$ cat src/rtl/dcache_wb_buffer_if.sv
// Bundle of the victim-buffer push, load-miss lookup and memory-store signals.
// "master" is the Dcache/arbiter side; "slave" is the buffer itself.
interface dcache_wb_buffer_if #(
  parameter int WB_DEPTH = 4
);
  localparam int CNT_W = $clog2(WB_DEPTH) + 1;

  logic             push_en;
  logic [63:0]      push_addr;
  logic [63:0]      push_data;
  logic             wb_full;
  logic [CNT_W-1:0] wb_count;
  logic             wb_empty;
  logic             lookup_en;
  logic [63:0]      lookup_addr;
  logic             lookup_hit;
  logic [63:0]      lookup_data;
  logic             mem_st_valid;
  logic [63:0]      mem_st_addr;
  logic [63:0]      mem_st_data;
  logic             mem_st_accept;

  modport master (
    output push_en, push_addr, push_data, lookup_en, lookup_addr, mem_st_accept,
    input  wb_full, wb_count, wb_empty, lookup_hit, lookup_data,
           mem_st_valid, mem_st_addr, mem_st_data
  );

  modport slave (
    input  push_en, push_addr, push_data, lookup_en, lookup_addr, mem_st_accept,
    output wb_full, wb_count, wb_empty, lookup_hit, lookup_data,
           mem_st_valid, mem_st_addr, mem_st_data
  );
endinterface

$ cat src/rtl/dcache_wb_buffer.sv
// Dcache victim write-back buffer: circular FIFO of dirty evicted lines that
// drains in push order to memory, coalesces repeat victims and answers load-miss lookups.
module dcache_wb_buffer #(
  parameter int WB_DEPTH = 4
) (
  input  logic                clock,
  input  logic                reset,
  dcache_wb_buffer_if.slave   wb
);
  localparam int PTR_W = $clog2(WB_DEPTH);
  localparam int CNT_W = PTR_W + 1;
  // Byte-offset bits within a 64-bit line are not part of tag/set_index.
  localparam logic [63:0] LINE_MASK = ~64'h7;

  logic [WB_DEPTH-1:0] valid_q, valid_d;
  logic [63:0]         addr_q [WB_DEPTH];
  logic [63:0]         addr_d [WB_DEPTH];
  logic [63:0]         data_q [WB_DEPTH];
  logic [63:0]         data_d [WB_DEPTH];
  logic [PTR_W-1:0]    head_q, head_d;
  logic [PTR_W-1:0]    tail_q, tail_d;
  logic [CNT_W-1:0]    count_q, count_d;

  logic             full;
  logic             pop;
  logic             push;
  logic             coal_hit;
  logic [PTR_W-1:0] coal_idx;
  logic             look_hit;
  logic [63:0]      look_data;

  function automatic logic line_match(input logic [63:0] a, input logic [63:0] b);
    return ((a ^ b) & LINE_MASK) == 64'd0;
  endfunction

  assign full = (count_q == CNT_W'(WB_DEPTH));

  always_comb begin
    valid_d  = valid_q;
    addr_d   = addr_q;
    data_d   = data_q;
    head_d   = head_q;
    tail_d   = tail_q;
    coal_hit = 1'b0;
    coal_idx = '0;
    pop      = wb.mem_st_accept && valid_q[head_q];
    push     = wb.push_en && !full;

    // The head leaving this cycle is not a coalesce target: its old data is stored.
    for (int i = 0; i < WB_DEPTH; i++) begin
      if (valid_q[i] && line_match(addr_q[i], wb.push_addr) &&
          !(pop && (PTR_W'(i) == head_q))) begin
        coal_hit = 1'b1;
        coal_idx = PTR_W'(i);
      end
    end

    if (pop) begin
      valid_d[head_q] = 1'b0;
      head_d          = head_q + PTR_W'(1);
    end

    // Pointers wrap naturally because WB_DEPTH is a power of two.
    if (push) begin
      if (coal_hit) begin
        data_d[coal_idx] = wb.push_data;
      end else begin
        valid_d[tail_q] = 1'b1;
        addr_d[tail_q]  = wb.push_addr;
        data_d[tail_q]  = wb.push_data;
        tail_d          = tail_q + PTR_W'(1);
      end
    end

    count_d = count_q + CNT_W'(push && !coal_hit) - CNT_W'(pop);
  end

  always_ff @(posedge clock) begin
    if (reset) begin
      valid_q <= '0;
      head_q  <= '0;
      tail_q  <= '0;
      count_q <= '0;
      for (int i = 0; i < WB_DEPTH; i++) begin
        addr_q[i] <= '0;
        data_q[i] <= '0;
      end
    end else begin
      valid_q <= valid_d;
      head_q  <= head_d;
      tail_q  <= tail_d;
      count_q <= count_d;
      for (int i = 0; i < WB_DEPTH; i++) begin
        addr_q[i] <= addr_d[i];
        data_q[i] <= data_d[i];
      end
    end
  end

  // At most one entry can match, so OR-ing the matching data needs no priority.
  always_comb begin
    look_hit  = 1'b0;
    look_data = '0;
    for (int i = 0; i < WB_DEPTH; i++) begin
      if (wb.lookup_en && valid_q[i] && line_match(addr_q[i], wb.lookup_addr)) begin
        look_hit  = 1'b1;
        look_data = look_data | data_q[i];
      end
    end
  end

  assign wb.lookup_hit   = look_hit;
  assign wb.lookup_data  = look_data;
  assign wb.wb_full      = full;
  assign wb.wb_count     = count_q;
  assign wb.wb_empty     = (count_q == '0);
  assign wb.mem_st_valid = valid_q[head_q];
  assign wb.mem_st_addr  = valid_q[head_q] ? addr_q[head_q] : 64'd0;
  assign wb.mem_st_data  = valid_q[head_q] ? data_q[head_q] : 64'd0;

endmodule

$ cat src/flat_wrapper.sv
// flat-port wrapper written by rule: the top's interface ports become plain ports
module dcache_wb_buffer_flat 
#(
  parameter int WB_DEPTH = 4
)
  (clock, reset, wb_push_en, wb_push_addr, wb_push_data, wb_lookup_en, wb_lookup_addr, wb_mem_st_accept, wb_wb_full, wb_wb_count, wb_wb_empty, wb_lookup_hit, wb_lookup_data, wb_mem_st_valid, wb_mem_st_addr, wb_mem_st_data);
  dcache_wb_buffer_if #(.WB_DEPTH(WB_DEPTH)) wb_i ();
  input  logic clock;
  input  logic reset;
  input wire logic [$bits(wb_i.push_en)-1:0] wb_push_en;
  input wire logic [$bits(wb_i.push_addr)-1:0] wb_push_addr;
  input wire logic [$bits(wb_i.push_data)-1:0] wb_push_data;
  input wire logic [$bits(wb_i.lookup_en)-1:0] wb_lookup_en;
  input wire logic [$bits(wb_i.lookup_addr)-1:0] wb_lookup_addr;
  input wire logic [$bits(wb_i.mem_st_accept)-1:0] wb_mem_st_accept;
  output wire logic [$bits(wb_i.wb_full)-1:0] wb_wb_full;
  output wire logic [$bits(wb_i.wb_count)-1:0] wb_wb_count;
  output wire logic [$bits(wb_i.wb_empty)-1:0] wb_wb_empty;
  output wire logic [$bits(wb_i.lookup_hit)-1:0] wb_lookup_hit;
  output wire logic [$bits(wb_i.lookup_data)-1:0] wb_lookup_data;
  output wire logic [$bits(wb_i.mem_st_valid)-1:0] wb_mem_st_valid;
  output wire logic [$bits(wb_i.mem_st_addr)-1:0] wb_mem_st_addr;
  output wire logic [$bits(wb_i.mem_st_data)-1:0] wb_mem_st_data;
  assign wb_i.push_en = wb_push_en;
  assign wb_i.push_addr = wb_push_addr;
  assign wb_i.push_data = wb_push_data;
  assign wb_i.lookup_en = wb_lookup_en;
  assign wb_i.lookup_addr = wb_lookup_addr;
  assign wb_i.mem_st_accept = wb_mem_st_accept;
  assign wb_wb_full = wb_i.wb_full;
  assign wb_wb_count = wb_i.wb_count;
  assign wb_wb_empty = wb_i.wb_empty;
  assign wb_lookup_hit = wb_i.lookup_hit;
  assign wb_lookup_data = wb_i.lookup_data;
  assign wb_mem_st_valid = wb_i.mem_st_valid;
  assign wb_mem_st_addr = wb_i.mem_st_addr;
  assign wb_mem_st_data = wb_i.mem_st_data;
  dcache_wb_buffer #(.WB_DEPTH(WB_DEPTH)) u_core (.clock(clock), .reset(reset), .wb(wb_i));
endmodule
$ cat config.mk
export PLATFORM = ihp-sg13g2
export DESIGN_NAME = dcache_wb_buffer_flat
export DESIGN_NICKNAME = d
export VERILOG_FILES = /design/src/rtl/dcache_wb_buffer_if.sv /design/src/rtl/dcache_wb_buffer.sv /design/src/flat_wrapper.sv
export SDC_FILE = /design/constraint.sdc
export NUM_CORES = 2
export LEC_CHECK = 0
export BUFFER_PORTS_ARGS = -buffer_cell sg13g2_buf_2
export CORE_MARGIN = 20
export CORE_UTILIZATION = 49
export DETAILED_ROUTE_END_ITERATION = 10
export GPL_TIMING_DRIVEN = 0
export PLACE_DENSITY = 0.69
export SLEW_MARGIN = 0
export SYNTH_ARGS = -nofsm -noshare
export SYNTH_HDL_FRONTEND = slang
export SYNTH_SLANG_ARGS = --single-unit
$ cat constraint.sdc
create_clock -name clock -period 2.9 [get_ports clock]
set_clock_uncertainty 0.2 [all_clocks]
set_input_delay 0.435 -clock clock [delete_from_list [all_inputs] [get_ports clock]]
set_output_delay 0.435 -clock clock [all_outputs]
set_load 0.02 [all_outputs]
==> results_dict.tcl <==
set metrics [dict create \
    slew_headroom 0.800 \
    drt_iter0_markers 2961 \
    drc_errors 0 \
    fin_crit_sh 1.07 \
    rows 95 \
    die_w_um 405 \
    worstSetupPathType "input port to output port" \
    numCtsBuffers 83 \
    cp-start-kind "input port" \
    fp.dieH_um 405 \
    ys_types 35 \
    start_util 0.499 \
    crit_path_end_kind "output port" \
    cts_tree "done" \
    synth-seq-cells 523 \
    holdPathEnd "u_core.data_q[178]$_SDFFE_PP0P_" \
    antenna_left 0 \
    ioPinCount 396 \
    wl_per_cell_um 44.8 \
    cp_max_fo 7 \
    worstHoldStart "wb_push_data[50]" \
    dr.pass1.iters 5 \
    finalHoldViolCount 0 \
    vdd_drop_max_uv 55300 \
    dieArea_um2 164000 \
    r2r_setup_slack_ns -0.02 \
    wirelength_um 212000 \
    avgSynthCellArea_um2 17.9 \
    tightest_slew_ns 0.502 \
    grt.total_usage 0.162 \
    fmax_mhz 322 \
    status "finished, violations left" \
    clockRootBuffer "buf_16" \
    r2r-end "u_core.addr_q[41]$_SDFFE_PP0P_" \
    final_max_slew_viol_count 0 \
    clock-sinks 523 \
    grt_max_degree 17 \
    vias 31700 \
    dp_hpwl_um 170000 \
    syn_to_final_growth_pct 22.9 \
    reg2reg_depth 16 \
    io_buffers 271 \
    num_tap_cells 0 \
    antenna_found_initial 2 \
    worstHoldPathCells 3 \
    fin_util 0.613 \
    grt_overflow 0 \
    place.gp.congestion 0.825 \
    drt-vias-per-instance 6.68 \
    yosysWarnings 1 \
    grt_first_pass_wirelength_um 288000 \
    arrival_ns 2.47 \
    netlist_area_um2 65200 \
    grt_pass1_vias 31100 \
    hp-class "input port to flop" \
    clock_latency_ns 0.35 \
    violations "fanout limit, setup timing" \
    core_area_um2 131000 \
    cts.path.max_buffers 3 \
    power_density_nw_per_um2 261 \
    syn_inst 3650 \
    cp.required_ns 2.27 \
    final.setup.worst_slack_ns -0.202 \
    p_leak_nw 3780 \
    finalNetCount 4924 \
    fanout_violations 1 \
    min_period_ns 3.10 \
    p_total_w 0.0209 \
    yosysSeqAreaShare 0.393 \
    clk_pin_slew_ns 0.03 \
    htreeDepth 4 \
    timing.rr.start "u_core.addr_q[57]$_SDFFE_PP0P_" \
    drv_cap 0 \
    setup-violations-final 65 \
    rsz0062_at_grt "true" \
    drive_above_1_share 0.195 \
    num_antenna_cells 0 \
]
## what timing repair did
| action | in CTS | in global routing |
|---|---|---|
| pin swaps | 75 | 94 |
| endpoints found under the setup margin | 612 | 428 |
| endpoints found under the hold margin | 17 | 1 |
| hold buffers | 17 | 1 |
| setup buffers | 26 | 19 |
| gates resized for setup | 268 | 136 |
## cell usage after synthesis
library cell,n,area share
inv_1,152,0.013
buf_1,321,0.036
nand3b_1,3,0.00058
dfrbpq_1,523,0.39
buf_16,9,0.0063
nor3_1,5,0.00070
xnor2_1,139,0.031
a221oi_1,17,0.0038
and2_1,130,0.018
nand4_1,73,0.012
o21ai_1,92,0.013
nor2_1,31,0.0034
xor2_1,211,0.047
buf_2,120,0.017
or4_1,4,0.00089
a22oi_1,218,0.036
nor4_2,18,0.0060
a21oi_2,2,0.00045
nor2b_1,460,0.064
or2_1,14,0.0019
mux4_1,129,0.075
a21oi_1,83,0.012
nand2_1,95,0.011
nor2b_2,50,0.0097
buf_4,79,0.018
nand2b_1,25,0.0035
a21o_1,2,0.00039
and3_1,1,0.00019
and4_1,11,0.0024
mux2_1,440,0.12
nand2_2,1,0.00017
nor4_1,52,0.0087
tiehi,1,0.00011
nand3_1,72,0.010
buf_8,67,0.024
## power breakdown
part	switching (W)	internal, W
clock network	0.00246	0.00490
registers	0.000154	0.0102
logic	0.00162	0.00158
## critical path, cell delays in order
cell	delay, ns
buf_1	0.19
xnor2_1	0.14
nand4_1	0.30
nor4_1	0.21
nand4_1	0.21
nor4_2	0.19
buf_4	0.15
buf_8	0.08
buf_16	0.08
buf_1	0.12
buf_16	0.10
a22oi_1	0.07
nand2_2	0.08
buf_8	0.09
## how the worst max path moves through the flow
stage,start,to,slack (ns),cells after the start
global placement,wb_lookup_addr[11],wb_lookup_data[54],-0.58,11
finish,wb_lookup_addr[43],wb_lookup_data[2],-0.20,14
floorplan,wb_lookup_addr[47],wb_lookup_data[14],0.56,11
global route,u_core.addr_q[248]$_SDFFE_PP0P_,wb_lookup_data[2],-0.28,14
detailed placement,wb_push_addr[42],u_core.data_q[120]$_SDFFE_PP0P_,-1.27,15
CTS,u_core.addr_q[228]$_SDFFE_PP0P_,wb_lookup_data[58],-0.14,14
## final cells by class
cell class / instances / area [µm²]
Sequential cell: 523 / 25700
Tie cell: 523 / 3800
Buffer: 516 / 6510
Fill cell: 6569 / 50700
Clock buffer: 98 / 4450
Timing Repair Buffer: 550 / 6310
Multi-Input combinational cell: 2378 / 32600
Inverter: 152 / 836
## per-layer routing
layer | routed length [µm] | global-route usage | vias to the layer above | share of wire
Metal1 | - | - | 14500 | -
Metal2 | 92200 | 0.357 | 14800 | 0.43
Metal3 | 90300 | 0.256 | 2033 | 0.43
Metal4 | 24800 | 0.0420 | 365 | 0.12
Metal5 | 4740 | 0.00780 | - | 0.022
## cell families after synthesis
kind of cell | count (synthesis) | share of synthesized area
muxes | 569 | 0.198
DFF | 523 | 0.393
AOI/OAI and AO/OA | 414 | 0.0652
buffers and inverters | 748 | 0.113
and+or+nand+nor | 1045 | 0.153
xor gates and xnor gates | 350 | 0.0779
other | 1 | 0.000111
## cells in the final DEF (no fill, tap or decap), drive strengths merged, types with 70 or more instances in the layout
| cell | count |
|---|---|
| a21oi | 85 |
| a22oi | 218 |
| and2 | 130 |
| buf | 1146 |
| dfrbpq | 523 |
| inv | 152 |
| mux2 | 440 |
| mux4 | 129 |
| nand2 | 96 |
| nand3 | 72 |
| nand4 | 73 |
| nor2b | 510 |
| nor4 | 70 |
| o21ai | 92 |
| tiehi | 523 |
| xnor2 | 139 |
| xor2 | 211 |
## stage by stage
step	TNS [ns]	std cells	area, µm²	setup WS [ns]	hold slack (ns)
after floorplan	0	4172	69000	0.559	0.0955
after global routing	-13.68	4740	80100	-0.275	0.0143
after detailed placement	-361.31	4659	73100	-1.27	0.115
final	-6.73	4740	80100	-0.202	0.0992
after global placement	-45.34	4443	71500	-0.578	0.107
after CTS	-5.79	4742	79300	-0.141	0.000936
## state kept, by name, summed over array words and instances, names as in the netlist
register	count
u_core.addr_q	256
u_core.wb.wb_count	3
u_core.valid_q	4
u_core.data_q	256
u_core.tail_q	2
u_core.head_q	2
(Power assumes the default switching activity.)
